The PDK used here is ASAP7 with modified .lib files: the timing, capacitance and power values were changed, while the .lef, .gds and wire RC files are unchanged. All results below are for the modified .lib, and differ from what the original PDK gives.

File: src/rtl/zld_xc9.sv
// Zero-run-length token decoder: literal tokens emit one word, run tokens emit 1..2^CNTW zeros.
// Optional sticky format-error flag when ZLD_XC9_ERR_EN is defined.
module zld_xc9 #(
    parameter int W    = 16,
    parameter int CNTW = 4
) (
    input  logic         clock,
    input  logic         reset,
    input  logic         i_v,
    input  logic [W-1:0] i_d,
    output logic         i_b,
    output logic         o_v,
    output logic [W-1:0] o_d,
    input  logic         o_b
`ifdef ZLD_XC9_ERR_EN
    ,
    output logic         err
`endif
);

    // Handshake: a token moves on i_v=1 && i_b=0; a word moves on o_v=1 && o_b=0.
    typedef enum logic [1:0] {
        S_IN  = 2'd0,
        S_LIT = 2'd1,
        S_RUN = 2'd2
    } state_t;

    state_t          state;
    logic [CNTW-1:0] cnt;
    logic [W-1:0]    data_r;

    // Outputs are registered alongside the state so they always mirror it.
    always_ff @(posedge clock or negedge reset) begin
        if (!reset) begin
            state  <= S_IN;
            cnt    <= '0;
            data_r <= '0;
            i_b    <= 1'b0;
            o_v    <= 1'b0;
            o_d    <= '0;
        end else begin
            case (state)
                S_IN: begin
                    if (i_v) begin
                        i_b <= 1'b1;
                        o_v <= 1'b1;
                        if (!i_d[W-1]) begin
                            data_r <= {1'b0, i_d[W-2:0]};
                            o_d    <= {1'b0, i_d[W-2:0]};
                            state  <= S_LIT;
                        end else begin
                            cnt   <= i_d[CNTW-1:0];
                            o_d   <= '0;
                            state <= S_RUN;
                        end
                    end
                end
                S_LIT: begin
                    if (!o_b) begin
                        state <= S_IN;
                        i_b   <= 1'b0;
                        o_v   <= 1'b0;
                        o_d   <= '0;
                    end
                end
                S_RUN: begin
                    if (!o_b) begin
                        if (cnt != '0) begin
                            cnt <= cnt - 1'b1;
                        end else begin
                            state <= S_IN;
                            i_b   <= 1'b0;
                            o_v   <= 1'b0;
                            o_d   <= '0;
                        end
                    end
                end
                default: begin
                    state <= S_IN;
                    i_b   <= 1'b0;
                    o_v   <= 1'b0;
                    o_d   <= '0;
                end
            endcase
        end
    end

`ifdef ZLD_XC9_ERR_EN
    // Zero literals and runs with reserved bits set are malformed; decoding still proceeds.
    logic bad_tok;
    assign bad_tok = i_d[W-1] ? (i_d[W-2:CNTW] != '0) : (i_d[W-2:0] == '0);

    always_ff @(posedge clock or negedge reset) begin
        if (!reset) begin
            err <= 1'b0;
        end else if (state == S_IN && i_v && bad_tok) begin
            err <= 1'b1;
        end
    end
`endif

endmodule

File: config.mk
export PLATFORM = asap7
export DESIGN_NAME = zld_xc9
export DESIGN_NICKNAME = d
export VERILOG_FILES = /design/src/rtl/zld_xc9.sv
export SDC_FILE = /design/constraint.sdc
export NUM_CORES = 1
export LEC_CHECK = 0
export ABC_CLOCK_PERIOD_IN_PS = 280
export BC_NLDM_LIB_FILES = /design/modified/asap7sc7p5t_AO_RVT_FF_nldm_211120.lib /design/modified/asap7sc7p5t_INVBUF_RVT_FF_nldm_220122.lib /design/modified/asap7sc7p5t_OA_RVT_FF_nldm_211120.lib /design/modified/asap7sc7p5t_SIMPLE_RVT_FF_nldm_211120.lib /design/modified/asap7sc7p5t_SEQ_RVT_FF_nldm_220123.lib
export BUFFER_PORTS_ARGS = -buffer_cell BUFx2_ASAP7_75t_R
export CORE_UTILIZATION = 34
export CORNER = BC
export DETAILED_ROUTE_END_ITERATION = 7
export HOLD_SLACK_MARGIN = 6.0
export SLEW_MARGIN = 20
export SYNTH_ARGS = -nofsm -noshare
export SYNTH_HDL_FRONTEND = slang
export SYNTH_SLANG_ARGS = --single-unit
export TNS_END_PERCENT = 10
File: constraint.sdc
# times in ps, capacitances in fF
create_clock -name clock -period 280 [get_ports clock]
set_clock_uncertainty 5 [all_clocks]
set_input_delay 28 -clock clock [delete_from_list [all_inputs] [get_ports clock]]
set_output_delay 28 -clock clock [all_outputs]
set_load 5 [all_outputs]
File: asap7_excerpts/config.mk
# Some lines of asap7/config.mk
# The design's config.mk overrides what is set with ?=.
export DONT_USE_CELLS          = *x1p*_ASAP7* *xp*_ASAP7*
export DONT_USE_CELLS          += SDF* ICG*
export MIN_ROUTING_LAYER       ?= M2
export MIN_CLK_ROUTING_LAYER   ?= M4
export MAX_ROUTING_LAYER       ?= M7
File: asap7_excerpts/tech.lef
# Some lines of asap7/lef/asap7_tech_1x_201209.lef
LAYER M2
  TYPE ROUTING ;
  DIRECTION HORIZONTAL ;
  WIDTH 0.018 ;
  PITCH 0.045 0.036 ;
END M2
LAYER M3
  TYPE ROUTING ;
  DIRECTION VERTICAL ;
  PITCH 0.036 ;
  WIDTH 0.018 ;
END M3
LAYER M4
  TYPE ROUTING ;
  DIRECTION HORIZONTAL ;
  PITCH 0.048 ;
  WIDTH 0.024 ;
END M4
LAYER M5
  TYPE ROUTING ;
  DIRECTION VERTICAL ;
  PITCH 0.048 ;
  WIDTH 0.024 ;
END M5
LAYER M6
  TYPE ROUTING ;
  DIRECTION HORIZONTAL ;
  PITCH 0.064 ;
  WIDTH 0.032 ;
END M6
LAYER M7
  TYPE ROUTING ;
  DIRECTION VERTICAL ;
  PITCH 0.064 ;
  WIDTH 0.032 ;
  TYPE ROUTING ;
  DIRECTION VERTICAL ;
END M7
# Some lines of asap7/lef/asap7sc7p5t_28_R_1x_220121a.lef
SITE asap7sc7p5t
  CLASS CORE ;
  SIZE 0.054 BY 0.270 ;
END asap7sc7p5t
File: asap7_excerpts/setRC.tcl
# Some lines of asap7/setRC.tcl
# Resistance in kohm and capacitance in fF, per um of wire. Final timing uses extracted values instead.
set_layer_rc -layer M2 -resistance 4.62311E-02 -capacitance 1.84542E-01
set_layer_rc -layer M3 -resistance 3.63251E-02 -capacitance 1.53955E-01
set_layer_rc -layer M4 -resistance 2.03083E-02 -capacitance 1.89434E-01
set_layer_rc -layer M5 -resistance 1.93005E-02 -capacitance 1.71593E-01
set_layer_rc -layer M6 -resistance 1.18619E-02 -capacitance 1.76146E-01
set_layer_rc -layer M7 -resistance 1.25311E-02 -capacitance 1.47030E-01
set_wire_rc -signal -resistance 3.23151E-02 -capacitance 1.73323E-01
set_wire_rc -clock -resistance 5.13971E-02 -capacitance 1.44549E-01
File: asap7_excerpts/modified/cells.lib
/* Modified .lib (not the original ASAP7 values) */
/* Excerpt of the modified library that the flow read. Cells: for some kinds of gate, the type with
   the most total area after synthesis of run 1. It also covers part of the worst setup path after
   synthesis of run 1. Some of that path's arcs have their delay table, with only the index points
   near the path's slews and loads. Further tables are examples, with their first few index points
   only. All files have the units and conditions of the first. Other cells, attributes and tables
   are omitted. */
/* /design/modified/asap7sc7p5t_AO_RVT_FF_nldm_211120.lib (modified) */
library (asap7sc7p5t_AO_RVT_FF_nldm_211120) {
  delay_model : table_lookup;
  capacitive_load_unit (1,ff);
  leakage_power_unit : "1pW";
  time_unit : "1ps";
  voltage_unit : "1V";
  nom_voltage : 0.77;
  lu_table_template (delay_template_7x7_x1) {
    variable_1 : input_net_transition;
    variable_2 : total_output_net_capacitance;
  }
  power_lut_template (power_template_7x7_x1) {
    variable_1 : input_transition_time;
    variable_2 : total_output_net_capacitance;
  }
  cell (AO211x2_ASAP7_75t_R) {
    area : 0.23328;
    pin (Y) {
      direction : output;
      function : "(A1 * A2) + (B) + (C)";
      timing () {
        related_pin : "A2";
        timing_sense : positive_unate;
        timing_type : combinational;
        cell_rise (delay_template_7x7_x1) {
          index_1 ("20, 40");
          index_2 ("2.88, 5.76");
          values ( \
            "40.2889, 47.348", \
            "45.4587, 52.6829" \
          );
        }
      }
    }
    pin (A1) {
      direction : input;
      capacitance : 1.1489;
      rise_capacitance : 1.13099;
      fall_capacitance : 1.1489;
    }
    pin (A2) {
      direction : input;
      capacitance : 1.08869;
      rise_capacitance : 1.07835;
      fall_capacitance : 1.08869;
    }
    pin (B) {
      direction : input;
      capacitance : 1.03935;
      rise_capacitance : 1.02174;
      fall_capacitance : 1.03935;
    }
    pin (C) {
      direction : input;
      capacitance : 1.08567;
      rise_capacitance : 1.08567;
      fall_capacitance : 1.08336;
    }
  }
  cell (AO21x2_ASAP7_75t_R) {
    area : 0.10206;
    leakage_power () {
      value : 135.613;
    }
    pin (Y) {
      direction : output;
      function : "(A1 * A2) + (B)";
      internal_power () {
        related_pin : "B";
        when : "(!A1 * !A2)";
        rise_power (power_template_7x7_x1) {
          index_1 ("5, 10");
          index_2 ("1.44, 2.88, 5.76");
          values ( \
            "0.177915, 0.186823, 0.196218", \
            "0.168902, 0.175749, 0.186434" \
          );
        }
      }
    }
    pin (A1) {
      direction : input;
      capacitance : 0.71258;
      rise_capacitance : 0.71258;
      fall_capacitance : 0.704843;
    }
    pin (A2) {
      direction : input;
      capacitance : 0.730892;
      rise_capacitance : 0.730804;
      fall_capacitance : 0.730892;
    }
    pin (B) {
      direction : input;
      capacitance : 0.731183;
      rise_capacitance : 0.722908;
      fall_capacitance : 0.731183;
    }
  }
}
/* /design/modified/asap7sc7p5t_INVBUF_RVT_FF_nldm_220122.lib (modified) */
library (asap7sc7p5t_INVBUF_RVT_FF_nldm_211120) {
  lu_table_template (delay_template_7x7_x1) {
    variable_1 : input_net_transition;
    variable_2 : total_output_net_capacitance;
  }
  cell (BUFx6f_ASAP7_75t_R) {
    area : 0.1458;
    leakage_power () {
      value : 310.507;
    }
    pin (Y) {
      direction : output;
      function : "A";
      timing () {
        related_pin : "A";
        timing_sense : positive_unate;
        timing_type : combinational;
        cell_rise (delay_template_7x7_x1) {
          index_1 ("5, 10, 20");
          index_2 ("2.88, 5.76, 11.52");
          values ( \
            "11.8504, 13.651, 16.7647", \
            "13.5205, 15.312, 18.3987", \
            "16.2078, 18.0201, 21.1202" \
          );
        }
      }
    }
    pin (A) {
      direction : input;
      capacitance : 1.29317;
      rise_capacitance : 1.29317;
      fall_capacitance : 1.28973;
    }
  }
  cell (INVx1_ASAP7_75t_R) {
    area : 0.04374;
    leakage_power () {
      value : 38.8133;
    }
    pin (Y) {
      direction : output;
      function : "!A";
      timing () {
        related_pin : "A";
        timing_sense : negative_unate;
        timing_type : combinational;
        cell_rise (delay_template_7x7_x1) {
          index_1 ("5, 10");
          index_2 ("0.72, 1.44");
          values ( \
            "6.38359, 8.81087", \
            "8.20021, 10.8778" \
          );
        }
      }
    }
    pin (A) {
      direction : input;
      capacitance : 0.663205;
      rise_capacitance : 0.663168;
      fall_capacitance : 0.663205;
    }
  }
}
/* /design/modified/asap7sc7p5t_OA_RVT_FF_nldm_211120.lib (modified) */
library (asap7sc7p5t_OA_RVT_FF_nldm_211120) {
  lu_table_template (delay_template_7x7_x1) {
    variable_1 : input_net_transition;
    variable_2 : total_output_net_capacitance;
  }
  cell (OA21x2_ASAP7_75t_R) {
    area : 0.10206;
    leakage_power () {
      value : 143.256;
    }
    pin (Y) {
      direction : output;
      function : "(A1 * B) + (A2 * B)";
      timing () {
        related_pin : "A1";
        timing_sense : positive_unate;
        timing_type : combinational;
        cell_rise (delay_template_7x7_x1) {
          index_1 ("5, 10, 20");
          index_2 ("1.44, 2.88");
          values ( \
            "23.3545, 27.1333", \
            "25.5368, 29.3164", \
            "29.7208, 33.4615" \
          );
        }
      }
    }
    pin (A1) {
      direction : input;
      capacitance : 0.661642;
      rise_capacitance : 0.652828;
      fall_capacitance : 0.661642;
    }
    pin (A2) {
      direction : input;
      capacitance : 0.693884;
      rise_capacitance : 0.693884;
      fall_capacitance : 0.69381;
    }
    pin (B) {
      direction : input;
      capacitance : 0.680863;
      rise_capacitance : 0.680863;
      fall_capacitance : 0.6733;
    }
  }
}
/* /design/modified/asap7sc7p5t_SIMPLE_RVT_FF_nldm_211120.lib (modified) */
library (asap7sc7p5t_SIMPLE_RVT_FF_nldm_250407) {
  lu_table_template (delay_template_7x7) {
    variable_1 : input_net_transition;
    variable_2 : total_output_net_capacitance;
  }
  power_lut_template (power_template_7x7) {
    variable_1 : input_transition_time;
    variable_2 : total_output_net_capacitance;
  }
  cell (AND3x1_ASAP7_75t_R) {
    area : 0.08748;
    cell_leakage_power : 73.5098;
    leakage_power () {
      value : 73.5098;
    }
    pin (Y) {
      direction : output;
      function : "(A * B * C)";
      timing () {
        related_pin : "C";
        timing_sense : positive_unate;
        timing_type : combinational;
        cell_rise (delay_template_7x7) {
          index_1 ("5, 10, 20, 40");
          index_2 ("0.72, 1.44");
          values ( \
            "17.9911, 20.7264", \
            "18.6942, 21.4245", \
            "19.9527, 22.6922", \
            "21.7662, 24.5822" \
          );
        }
      }
      internal_power () {
        related_pin : "C";
        rise_power (power_template_7x7) {
          index_1 ("5, 10");
          index_2 ("0.72, 1.44, 2.88");
          values ( \
            "0.441792, 0.45379, 0.468268", \
            "0.428765, 0.440634, 0.455156" \
          );
        }
      }
    }
    pin (A) {
      direction : input;
      capacitance : 0.666388;
      rise_capacitance : 0.66547;
      fall_capacitance : 0.666388;
    }
    pin (B) {
      direction : input;
      capacitance : 0.624696;
      rise_capacitance : 0.624696;
      fall_capacitance : 0.613302;
    }
    pin (C) {
      direction : input;
      capacitance : 0.658325;
      rise_capacitance : 0.658325;
      fall_capacitance : 0.646148;
    }
  }
  cell (MAJx2_ASAP7_75t_R) {
    area : 0.13122;
    cell_leakage_power : 125.764;
    leakage_power () {
      value : 125.764;
    }
    pin (Y) {
      direction : output;
      function : "(A * B) + (A * C) + (B * C)";
      timing () {
        related_pin : "A";
        timing_sense : positive_unate;
        timing_type : combinational;
        cell_rise (delay_template_7x7) {
          index_1 ("5, 10");
          index_2 ("1.44, 2.88");
          values ( \
            "21.937, 25.3309", \
            "23.8436, 27.2323" \
          );
        }
      }
    }
    pin (A) {
      direction : input;
      capacitance : 0.745901;
      rise_capacitance : 0.745901;
      fall_capacitance : 0.745555;
    }
    pin (B) {
      direction : input;
      capacitance : 1.41329;
      rise_capacitance : 1.4008;
      fall_capacitance : 1.41329;
    }
    pin (C) {
      direction : input;
      capacitance : 1.21708;
      rise_capacitance : 1.2142;
      fall_capacitance : 1.21708;
    }
  }
  cell (NAND2x1_ASAP7_75t_R) {
    area : 0.08748;
    cell_leakage_power : 90.5483;
    leakage_power () {
      value : 90.5483;
    }
    pin (Y) {
      direction : output;
      function : "(!A) + (!B)";
      timing () {
        related_pin : "A";
        timing_sense : negative_unate;
        timing_type : combinational;
        cell_rise (delay_template_7x7) {
          index_1 ("5, 10, 20");
          index_2 ("0.72, 1.44");
          values ( \
            "8.60798, 10.8305", \
            "10.4273, 12.6631", \
            "13.6467, 16.3069" \
          );
        }
      }
    }
    pin (A) {
      direction : input;
      capacitance : 1.08977;
      rise_capacitance : 1.08977;
      fall_capacitance : 1.05576;
    }
    pin (B) {
      direction : input;
      capacitance : 1.09136;
      rise_capacitance : 1.08973;
      fall_capacitance : 1.09136;
    }
  }
  cell (NOR3x1_ASAP7_75t_R) {
    area : 0.16038;
    cell_leakage_power : 35.8802;
    leakage_power () {
      value : 35.8802;
    }
    pin (Y) {
      direction : output;
      function : "(!A * !B * !C)";
      timing () {
        related_pin : "A";
        timing_sense : negative_unate;
        timing_type : combinational;
        cell_rise (delay_template_7x7) {
          index_1 ("5, 10");
          index_2 ("0.72, 1.44");
          values ( \
            "11.6574, 15.2441", \
            "14.025, 17.6597" \
          );
        }
      }
    }
    pin (A) {
      direction : input;
      capacitance : 1.27735;
      rise_capacitance : 1.27735;
      fall_capacitance : 1.27316;
    }
    pin (B) {
      direction : input;
      capacitance : 1.24288;
      rise_capacitance : 1.19903;
      fall_capacitance : 1.24288;
    }
    pin (C) {
      direction : input;
      capacitance : 1.20791;
      rise_capacitance : 1.15929;
      fall_capacitance : 1.20791;
    }
  }
  cell (OR2x2_ASAP7_75t_R) {
    area : 0.08748;
    cell_leakage_power : 110.003;
    leakage_power () {
      value : 110.003;
    }
    pin (Y) {
      direction : output;
      function : "(A) + (B)";
      timing () {
        related_pin : "A";
        timing_sense : positive_unate;
        timing_type : combinational;
        cell_rise (delay_template_7x7) {
          index_1 ("5, 10, 20");
          index_2 ("1.44, 2.88");
          values ( \
            "16.9976, 19.8004", \
            "18.8548, 21.6504", \
            "22.3552, 25.1507" \
          );
        }
      }
    }
    pin (A) {
      direction : input;
      capacitance : 0.654496;
      rise_capacitance : 0.640123;
      fall_capacitance : 0.654496;
    }
    pin (B) {
      direction : input;
      capacitance : 0.652128;
      rise_capacitance : 0.652128;
      fall_capacitance : 0.651477;
    }
  }
  cell (TIEHIx1_ASAP7_75t_R) {
    area : 0.04374;
    cell_leakage_power : 1.08106;
    leakage_power () {
      value : 1.08106;
    }
    pin (H) {
      direction : output;
      function : "1";
    }
  }
}
/* /design/modified/asap7sc7p5t_SEQ_RVT_FF_nldm_220123.lib (modified) */
library (asap7sc7p5t_SEQ_RVT_FF_nldm_220123) {
  lu_table_template (delay_template_7x7) {
    variable_1 : input_net_transition;
    variable_2 : total_output_net_capacitance;
  }
  power_lut_template (passive_power_template_7x1) {
    variable_1 : input_transition_time;
  }
  cell (DFFASRHQNx1_ASAP7_75t_R) {
    area : 0.37908;
    leakage_power () {
      value : 181.137;
    }
    pin (QN) {
      direction : output;
      function : "IQN";
      timing () {
        related_pin : "CLK";
        timing_sense : non_unate;
        timing_type : rising_edge;
        cell_rise (delay_template_7x7) {
          index_1 ("5, 10");
          index_2 ("0.72, 1.44");
          values ( \
            "39.8994, 43.7139", \
            "41.5357, 45.3611" \
          );
        }
      }
    }
    pin (CLK) {
      direction : input;
      capacitance : 0.39749;
      rise_capacitance : 0.39749;
      fall_capacitance : 0.397337;
      internal_power () {
        when : "(!D * !RESETN * !SETN * !QN)";
        rise_power (passive_power_template_7x1) {
          index_1 ("5, 10");
          values ( \
            "0.384675, 0.379109" \
          );
        }
      }
    }
    pin (D) {
      direction : input;
      capacitance : 0.492509;
      rise_capacitance : 0.492509;
      fall_capacitance : 0.490204;
    }
    pin (RESETN) {
      direction : input;
      capacitance : 0.634298;
      rise_capacitance : 0.634298;
      fall_capacitance : 0.632239;
    }
    pin (SETN) {
      direction : input;
      capacitance : 0.919923;
      rise_capacitance : 0.918067;
      fall_capacitance : 0.919923;
    }
    ff (IQN,IQNN) {
      clear : "!SETN";
      clocked_on : "CLK";
      next_state : "!D";
      preset : "!RESETN";
    }
  }
}
(results with the modified .lib)
### Word level (Yosys, flattened, before mapping)

Cells that the tools add are included.

| operators by class | value |
|---|---|
| add/subtract/negate cells | 1 |
| eq/ne operators | 8 |
| muxes and demuxes | 22 |
| reduce and logical (&&, ||, !) cells | 5 |

Operator list:

| cell | number |
|---|---|
| 16-bit 2-to-1 mux | 4 |
| 16-bit case mux with 3 select lines | 1 |
| 4-bit 2-to-1 mux | 4 |
| 15-bit 2-to-1 mux | 1 |
| 2-bit != test, second input constant | 6 |
| 2-bit 2-to-1 mux | 5 |
| 4-bit case mux with 2 select lines | 1 |
| 2-bit case mux with 3 select lines | 1 |
| 5-bit AND reduction | 1 |
| 1-bit 2-to-1 mux | 4 |
| 4-bit AND reduction | 1 |
| 4-bit nonzero test | 1 |
| 4-bit by 1-bit subtractor with 4-bit output, second input constant | 1 |
| 1-bit case mux with 3 select lines | 1 |
| 2-bit by 1-bit == test with 1-bit output, second input constant | 1 |
| 2-bit == test, second input constant | 1 |
| 2-bit zero test | 1 |
| 2-bit nonzero test | 1 |

| storage, ports and cells | value |
|---|---|
| bits in registers | 23 |
| input bits | 20 |

### Logic depth before layout (Yosys ltp)

Gate-level depths: netlist of run 1.

| logic depth | value |
|---|---|
| depth in word-level cells | 4 |
| mapped depth | 6 |

### Worst setup path after synthesis of run 1

OpenSTA, ideal clock, no wires.

| path | value |
|---|---|
| path kind | register to register |
| from | register cnt[0] |
| to | register o_d[10] |
| setup time | 16.2 ps |
| data arrival time | 198.2 ps |
| required time | 258.8 ps |
| slack | 60.6 ps |
| cell stages (with the launch flop) | 7 |
| path buffers | 2 |
| path through | DFFASRHQNx1 > BUFx6f > AND4x2 > AO211x2 > BUFx3 > AND3x1 > AO21x2 |

| between the ends | value |
|---|---|
| longest elaborated chain between the ends | 3 |

Ends and longest elaborated chain:

| element | RTL line | text |
|---|---|---|
| from (decl) | 29 | `logic [CNTW-1:0] cnt;` |
| from (signal assigned) | 52 | `cnt <= i_d[CNTW-1:0];` |
| from (signal assigned) | 69 | `cnt <= cnt - 1'b1;` |
| 4-bit nonzero test | 68 | `if (cnt != '0) begin` |
| 2-bit != test (no source line) | n/a |  |
| 4-bit AND reduction (no source line) | n/a |  |
| to (signal assigned) | 49 | `o_d <= {1'b0, i_d[W-2:0]};` |
| to (decl) | 13 | `output logic [W-1:0] o_d,` |

Every way passes these cells.
A chain may end at the register's enable or synchronous reset.

### Worst setup path in the final report of run 1

| path | value |
|---|---|
| from | register state[1] |
| to | register o_d[9] |

| between the ends | value |
|---|---|
| longest elaborated chain between the ends | 3 |
| elaborated cells on any way between the ends | 9 |
| classes of those cells | eq/ne: 6; mux: 1; reduce/logical: 2 |

Ends and longest elaborated chain:

| element | RTL line | text |
|---|---|---|
| from (decl) | 28 | `state_t state;` |
| from (signal assigned) | 35 | `state <= S_IN;` |
| from (signal assigned) | 50 | `state <= S_LIT;` |
| from (signal assigned) | 54 | `state <= S_RUN;` |
| 2-bit == test, or another cell as far along | 42 | `case (state)` |
| 2-bit != test (no source line) | n/a |  |
| 4-bit AND reduction (no source line) | n/a |  |

Parallel ways exist; a longest one is shown, timed or not.

### Cells and area after synthesis of run 1, for the excerpt's cell types

Cells by type:

| library cell | number | area of all instances (µm²) |
|---|---|---|
| DFFASRHQNx1 | 22 | 8.340 |
| AND3x1 | 20 | 1.750 |
| AO21x2 | 10 | 1.021 |
| INVx1 | 23 | 1.006 |
| OA21x2 | 4 | 0.408 |
| BUFx6f | 2 | 0.292 |
| AO211x2 | 1 | 0.233 |
| NOR3x1 | 1 | 0.160 |
| MAJx2 | 1 | 0.131 |
| NAND2x1 | 1 | 0.087 |
| OR2x2 | 1 | 0.087 |
| TIEHIx1 | 1 | 0.044 |
| other types (16) | 31 | 3.295 |
| all cells | 118 | 16.854 |

### Cell delays on the worst setup path before layout of run 1

OpenSTA, ideal clock, no wires.

| launch | value |
|---|---|
| path kind | register to register |
| clock arrival at the launching flip-flop | 0.0 ps |

Arcs:

| library cell | arc | transitions | slew at the input (ps) | load capacitance (fF) | arc delay (ps) | arrival at the output (ps) |
|---|---|---|---|---|---|---|
| DFFASRHQNx1 | CLK -> QN | rise -> rise | 0.0 | 1.29 | 41.3 | 41.3 |
| BUFx6f | A -> Y | rise -> rise | 18.8 | 5.11 | 17.3 | 58.6 |
| AND4x2 | B -> Y | rise -> rise | 9.3 | 4.62 | 34.0 | 92.6 |
| AO211x2 | A2 -> Y | rise -> rise | 23.1 | 3.96 | 43.7 | 136.3 |
| BUFx3 | A -> Y | rise -> rise | 26.6 | 6.58 | 23.7 | 160.0 |
| AND3x1 | C -> Y | rise -> rise | 17.6 | 0.72 | 19.7 | 179.7 |
| AO21x2 | B -> Y | rise -> rise | 9.9 | 0.49 | 18.5 | 198.2 |

| end of the path | value |
|---|---|
| data arrival time | 198.2 ps |
| required time | 258.8 ps |
| slack | 60.6 ps |

(results with the modified .lib)
==> flow_metrics.py, run 1 <==
metrics = {
    "outcome": {
        "status": "complete, no violations",
    },
    "placement": {
        "io_buffers": 36,
        "dp_hpwl_um": 264,
        "place_ws_ps": 42.9,
        "gp_congestion": 0.517,
    },
    "routing": {
        "route.layer.m2.wl_um": 119,
        "viasPerCell": 5.57,
        "drc": 0,
        "vias": 1258,
        "dr_wl_m4_um": 37,
        "postRouteAntennaNets": 0,
        "drt_first_pass_iters": 2,
        "wl_per_cell_um": 1.52,
        "drt-total-wl_um": 343,
        "route.m3.wl_um": 167,
        "drt-initial-drc-count": 14,
    },
    "critical_path": {
        "reg2reg_depth": 4,
        "crit_path_cell_trace": "NOR2x2 -> AO211x2 -> AND3x1 -> AO21x2",
        "cp.depth": 4,
        "reg2reg_to": "o_d[9]",
        "cp-start-kind": "flip-flop",
        "critPathMaxFanout": 15,
        "reg2reg_slack_ps": 39,
        "arrival_ps": 259,
        "r2r-start": "state[1]",
        "startpoint": "state[1]",
        "cpMaxStageDelayCell": "DFFASRHQNx1",
        "crit_end": "o_d[9]",
        "critPathMaxStageDelay_ps": 73,
        "path_class": "flip-flop to flip-flop",
        "required_ps": 298,
        "critical_path.top_delay_family": "compound AO/OA/AOI/OAI gates",
        "path_buf_inv": 0,
        "cp-end-kind": "flip-flop",
    },
    "clock_tree": {
        "clk_latency_ps": 36,
        "cts-root-buf": "BUFx2",
        "h-tree-depth": 1,
        "clock_path_buffers": 2,
        "cts_buffers": 3,
        "clock_sinks": 22,
        "clk_pin_slew_worst_paths_ps": 26,
        "tritoncts": "done",
        "postCtsSetupRepairBufs": 0,
    },
    "synth": {
        "synth_area_um2": 16.9,
        "synth-simple-area-share_pct": 15.6,
        "syn_avg_cell_area_um2": 0.143,
        "synth_seq_cells": 22,
        "synthCells": 118,
        "synth-xor-area-share_pct": 0,
        "yosysSeqAreaShare_pct": 49.5,
        "synth_comb_area_leader": "compound AO/OA/AOI/OAI gates",
        "ys.warnings.count": 1,
        "synth_compound_area_share_pct": 22.8,
        "synth.distinct_cells": 28,
        "synth-adder-area-share_pct": 0.779,
    },
    "timing": {
        "hold_viol": 0,
        "tightest_slew_ps": 77.6,
        "hold_slack_ps": 8.20,
        "drv_slew": 0,
        "post-route-min-period_ps": 241,
        "fmax_ghz": 4.15,
        "worst_slack_ps": 38.9,
        "rsz0062_at_grt": "false",
        "finalSetupTns_ps": 0,
        "fin_crit_sh_pct": 86.1,
        "slew_headroom_pct": 75.7,
        "setup_violations": 0,
    },
    "pwr": {
        "ir_worst_vdd_mv": 4.92,
        "power.density_nw_per_um2": 31600,
        "p_leak_uw": 0.0108,
        "fin_total_pwr_uw": 691,
    },
    "min_path": {
        "hp-class": "input port to flip-flop",
    },
    "finish": {
        "area_growth_pct": 29.8,
        "diodes": 0,
        "final_cell_mix": "BUFx2, INVx1, DFFASRHQNx1, TIEHIx1, AND3x1",
        "final_common_cell": "BUFx2",
        "drive_above_1_share_pct": 38.6,
        "fin_nets": 197,
    },
    "run": {
        "drv_cap": 0,
    },
    "die": {
        "dieWidth_um": 9.04,
        "fp.dieH_um": 9.04,
        "die_area_um2": 81.7,
        "io_pins": 38,
        "rows": 25,
        "start_util_pct": 35.8,
        "core-area_um2": 47.0,
    },
    "global_route": {
        "grt_pass1_wl_um": 563,
        "grt_max_degree": 23,
        "overflow": 0,
        "grt_pass1_vias": 1264,
        "grt_usage_pct": 5.55,
    },
}
routing by layer:
metal	part of all wire, %	vias to the layer above	track usage, %
M1	-	483	-
M2	35	679	10.9
M3	49	73	11.4
M4	11	23	2.86
M5	5.2	0	1.91
M6	0	0	0
M7	0	-	0
flip-flops by register name, summed over array words and instances (netlist names):
register	count
o_d	15
state	2
o_v	1
cnt	4
power breakdown:
part	switching [uW]	internal [uW]	total, uW
logic	209	157	366
registers	35.6	208	243
clock network	32.6	49.1	81.7
total	278	413	691
final cells by class:
| cell class | instances | area [um2] |
|---|---|---|
| clock buffer | 4 | 0.452 |
| fill | 250 | 25.1 |
| inverter | 23 | 1.01 |
| multi-input combinational | 63 | 6.59 |
| sequential | 22 | 8.34 |
| tap | 50 | 1.46 |
| tie | 23 | 1.01 |
| timing repair buffer | 41 | 3.03 |
what timing repair did:
item / in CTS / in global routing
endpoints found under the hold margin: 22 / 0
hold buffers: 2 / 0
setup endpoints to repair: 0 / 0
resized for setup: 0 / 0
kinds of logic (layout without fill, tap and decap cells):
kind of cell	Yosys count	after routing
AO/OA/AOI/OAI	34	34
flip-flops	22	22
adder cells (fa/ha/maj)	1	1
buffers and inverters	31	68
AND/OR/NAND/NOR	28	28
other	2	23
cell usage after synthesis, drive strengths merged:
library cell | n | area (um2)
OAI21 | 3 | 0.350
TIELO | 1 | 0.0437
AO211 | 1 | 0.233
NOR3 | 1 | 0.160
AND4 | 2 | 0.219
AO32 | 2 | 0.233
AO22 | 1 | 0.146
OR2 | 1 | 0.0875
AO21 | 17 | 1.63
NAND2 | 1 | 0.0875
OA21 | 4 | 0.408
OAI22 | 1 | 0.146
AND2 | 2 | 0.175
AOI21 | 3 | 0.350
AOI211 | 1 | 0.175
DFFASRHQN | 22 | 8.34
BUF | 8 | 0.831
AND3 | 20 | 1.75
AO221 | 1 | 0.160
TIEHI | 1 | 0.0437
MAJ | 1 | 0.131
INV | 23 | 1.01
NOR2 | 1 | 0.146
stage by stage:
stage | cell area, um2 | instances | util, %
after floorplan | 17.8 | 139 | -
after global placement | 21.3 | 220 | 45.3
after global routing | 21.9 | 226 | 46.5
after CTS | 21.9 | 226 | 46.5
final | 21.9 | 226 | 46.5
after detailed placement | 21.3 | 220 | 45.3
how the worst min path moves through the flow:
stage,cells past startpoint,end,start
3_5_place_dp,1,o_d[9],reset
6_report,3,cnt[2],i_d[2]
4_1_cts,2,cnt[3],i_d[3]
2_1_floorplan,0,cnt[0],reset
3_3_place_gp,1,o_d[9],reset
5_1_grt,2,cnt[3],i_d[3]
worst register-to-register path, delay by kind of cell (launching register included):
family / cells / stage delay, ps
AOI/OAI and AO/OA: 2 / 92
DFF: 1 / 73
and+or+nand+nor: 2 / 59
No activity file was read; power rests on OpenSTA's default activity.
==> run 2: changes to the inputs <==
--- a/config.mk
+++ b/config.mk
@@ -5,9 +5,10 @@
 export SDC_FILE = /design/constraint.sdc
 export NUM_CORES = 1
 export LEC_CHECK = 0
-export ABC_CLOCK_PERIOD_IN_PS = 280
+export ABC_CLOCK_PERIOD_IN_PS = 260
 export BC_NLDM_LIB_FILES = /design/modified/asap7sc7p5t_AO_RVT_FF_nldm_211120.lib /design/modified/asap7sc7p5t_INVBUF_RVT_FF_nldm_220122.lib /design/modified/asap7sc7p5t_OA_RVT_FF_nldm_211120.lib /design/modified/asap7sc7p5t_SIMPLE_RVT_FF_nldm_211120.lib /design/modified/asap7sc7p5t_SEQ_RVT_FF_nldm_220123.lib
 export BUFFER_PORTS_ARGS = -buffer_cell BUFx2_ASAP7_75t_R
+export CAP_MARGIN = 20
 export CORE_UTILIZATION = 34
 export CORNER = BC
 export DETAILED_ROUTE_END_ITERATION = 7
==> constraint.sdc (replaced) <==
# times in ps, capacitances in fF
create_clock -name clock -period 260 [get_ports clock]
set_clock_uncertainty 5 [all_clocks]
set_input_delay 26 -clock clock [delete_from_list [all_inputs] [get_ports clock]]
set_output_delay 26 -clock clock [all_outputs]
set_load 5 [all_outputs]
(results with the modified .lib)
==> flow_metrics.py, run 2 (synthesized netlist as in run 1, its figures left out) <==
metrics = {
    "outcome": {
        "status": "complete, no violations",
    },
    "finish": {
        "multiInputGateArea_um2": 6.59,
        "nFillCells": 267,
        "drive_above_1_share_pct": 38.6,
        "regMostFlops": "o_d",
        "final_common_cell": "BUFx2",
        "diodes": 0,
        "utilization_pct": 46.2,
        "area_growth_pct": 29.0,
        "fin_nets": 198,
        "biggestRegsByFlops": "o_d x15, cnt x4, state x2",
        "largest_reg_flops": 15,
        "final_cell_mix": "BUFx2, INVx1, DFFASRHQNx1, TIEHIx1, AND3x1",
        "ff_latch_area_um2": 8.34,
    },
    "routing": {
        "drt-initial-drc-count": 12,
        "route.m3.wl_um": 160,
        "dr_wl_m4_um": 40,
        "postRouteAntennaNets": 0,
        "viasPerCell": 5.49,
        "route.layer.m2.wl_um": 131,
        "wl_per_cell_um": 1.56,
        "vias": 1241,
        "drt_first_pass_iters": 2,
        "drt-total-wl_um": 353,
        "highest_layer": "M5",
        "drc": 0,
    },
    "critical_path": {
        "path_class": "flip-flop to flip-flop",
        "reg2reg_to": "o_d[3]",
        "reg2reg_depth": 4,
        "reg2reg_slack_ps": 19,
        "arrival_ps": 257,
        "critPathMaxFanout": 15,
        "crit_path_cell_trace": "NOR2x2 -> AO211x2 -> AND3x1 -> AO21x1",
        "critical_path.top_delay_family": "compound AO/OA/AOI/OAI gates",
        "cpMaxStageDelayCell": "AO211x2",
        "cp-start-kind": "flip-flop",
        "critPathMaxStageDelay_ps": 72,
        "cp-end-kind": "flip-flop",
        "required_ps": 276,
        "path_buf_inv": 0,
        "r2r-start": "state[1]",
    },
    "pwr": {
        "ir_worst_vdd_mv": 4.64,
        "p_leak_uw": 0.0106,
        "power.density_nw_per_um2": 32900,
    },
    "clock_tree": {
        "h-tree-depth": 1,
        "clk_latency_ps": 35,
        "clock_path_buffers": 2,
        "tritoncts": "done",
        "cts.repair.resized": 0,
        "clock_sinks": 22,
        "postCtsSetupRepairBufs": 0,
        "cts-root-buf": "BUFx2",
        "holdBufCountCts": 2,
        "cts_buffers": 3,
        "clk_pin_slew_worst_paths_ps": 25,
    },
    "timing": {
        "rsz0062_at_grt": "false",
        "post-route-min-period_ps": 241,
        "tightest_slew_ps": 78.5,
        "fin_crit_sh_pct": 92.6,
        "hold_viol": 0,
        "slew_headroom_pct": 75.5,
        "setup_violations": 0,
        "finalSetupTns_ps": 0,
        "drv_slew": 0,
        "fmax_ghz": 4.16,
    },
    "min_path": {
        "holdCritStartpoint": "i_d[2]",
        "hp-class": "input port to flip-flop",
        "whs_path_depth": 3,
        "min_to": "cnt[2]",
    },
    "placement": {
        "io_buffers": 36,
        "gp_congestion": 0.555,
        "dp_hpwl_um": 273,
    },
    "die": {
        "fp.dieH_um": 9.04,
        "start_util_pct": 35.8,
        "core-area_um2": 47.0,
        "io_pins": 38,
        "rows": 25,
        "die_area_um2": 81.7,
        "dieWidth_um": 9.04,
    },
    "global_route": {
        "grt_pass1_vias": 1193,
        "grt_max_degree": 23,
        "overflow": 0,
        "grt_pass1_wl_um": 562,
        "grt_usage_pct": 5.59,
    },
    "run": {
        "drv_cap": 0,
    },
}
run 2: cell types whose count changed in the layout (fill, tap and decap cells not counted):
cell	delta
BUFx12	-1
BUFx3	+1
run 2: worst register-to-register path, stage delays in order (launching register included):
cell         delay [ps]
DFFASRHQNx1          70
NOR2x2               34
AO211x2              72
AND3x1               26
AO21x1               19
run 2: worst max-delay path by stage:
stage	cells past startpoint	endpoint	from	slack, ps
after floorplan	6	o_d[10]	cnt[0]	41
after global placement	4	o_d[1]	state[1]	29
after detailed placement	4	o_d[8]	state[1]	25
after CTS	4	o_d[8]	state[1]	21
after global routing	4	o_d[8]	state[1]	13
final	4	o_d[3]	state[1]	19
run 2: area by class of cell:
| class | count | share of cell area (%) |
|---|---|---|
| repair buffers | 42 | 14.4 |
| inverters | 23 | 4.63 |
| tie cells | 23 | 4.63 |
| flip-flops and latches | 22 | 38.4 |
| clock buffers | 3 | 1.01 |
| multi-input cells | 63 | 30.3 |
| well taps | 50 | 6.71 |
run 2: report_power, final:
group / internal, uW / switching, uW / total, uW
registers: 224 / 33.3 / 257
logic: 173 / 233 / 406
clock network: 20.1 / 32.1 / 52.2
run 2: stage by stage:
stage	area [um2]	std cells	hold WS, ps	setup slack [ps]	total power [uW]
2_1_floorplan	17.8	139	2.74	40.6	594
3_3_place_gp	21.4	221	29.8	29.3	661
3_5_place_dp	21.4	221	30.7	25.1	668
4_1_cts	21.7	226	6.27	20.7	719
5_1_grt	21.7	226	7.10	12.7	739
6_report	21.7	226	7.26	19.3	715
run 2: routing by layer:
metal	global-route usage [%]	up-vias
M2	12.8	668
M3	10.5	70
M1	-	484
M7	0	-
M5	2.13	0
M4	1.98	19
M6	0	0
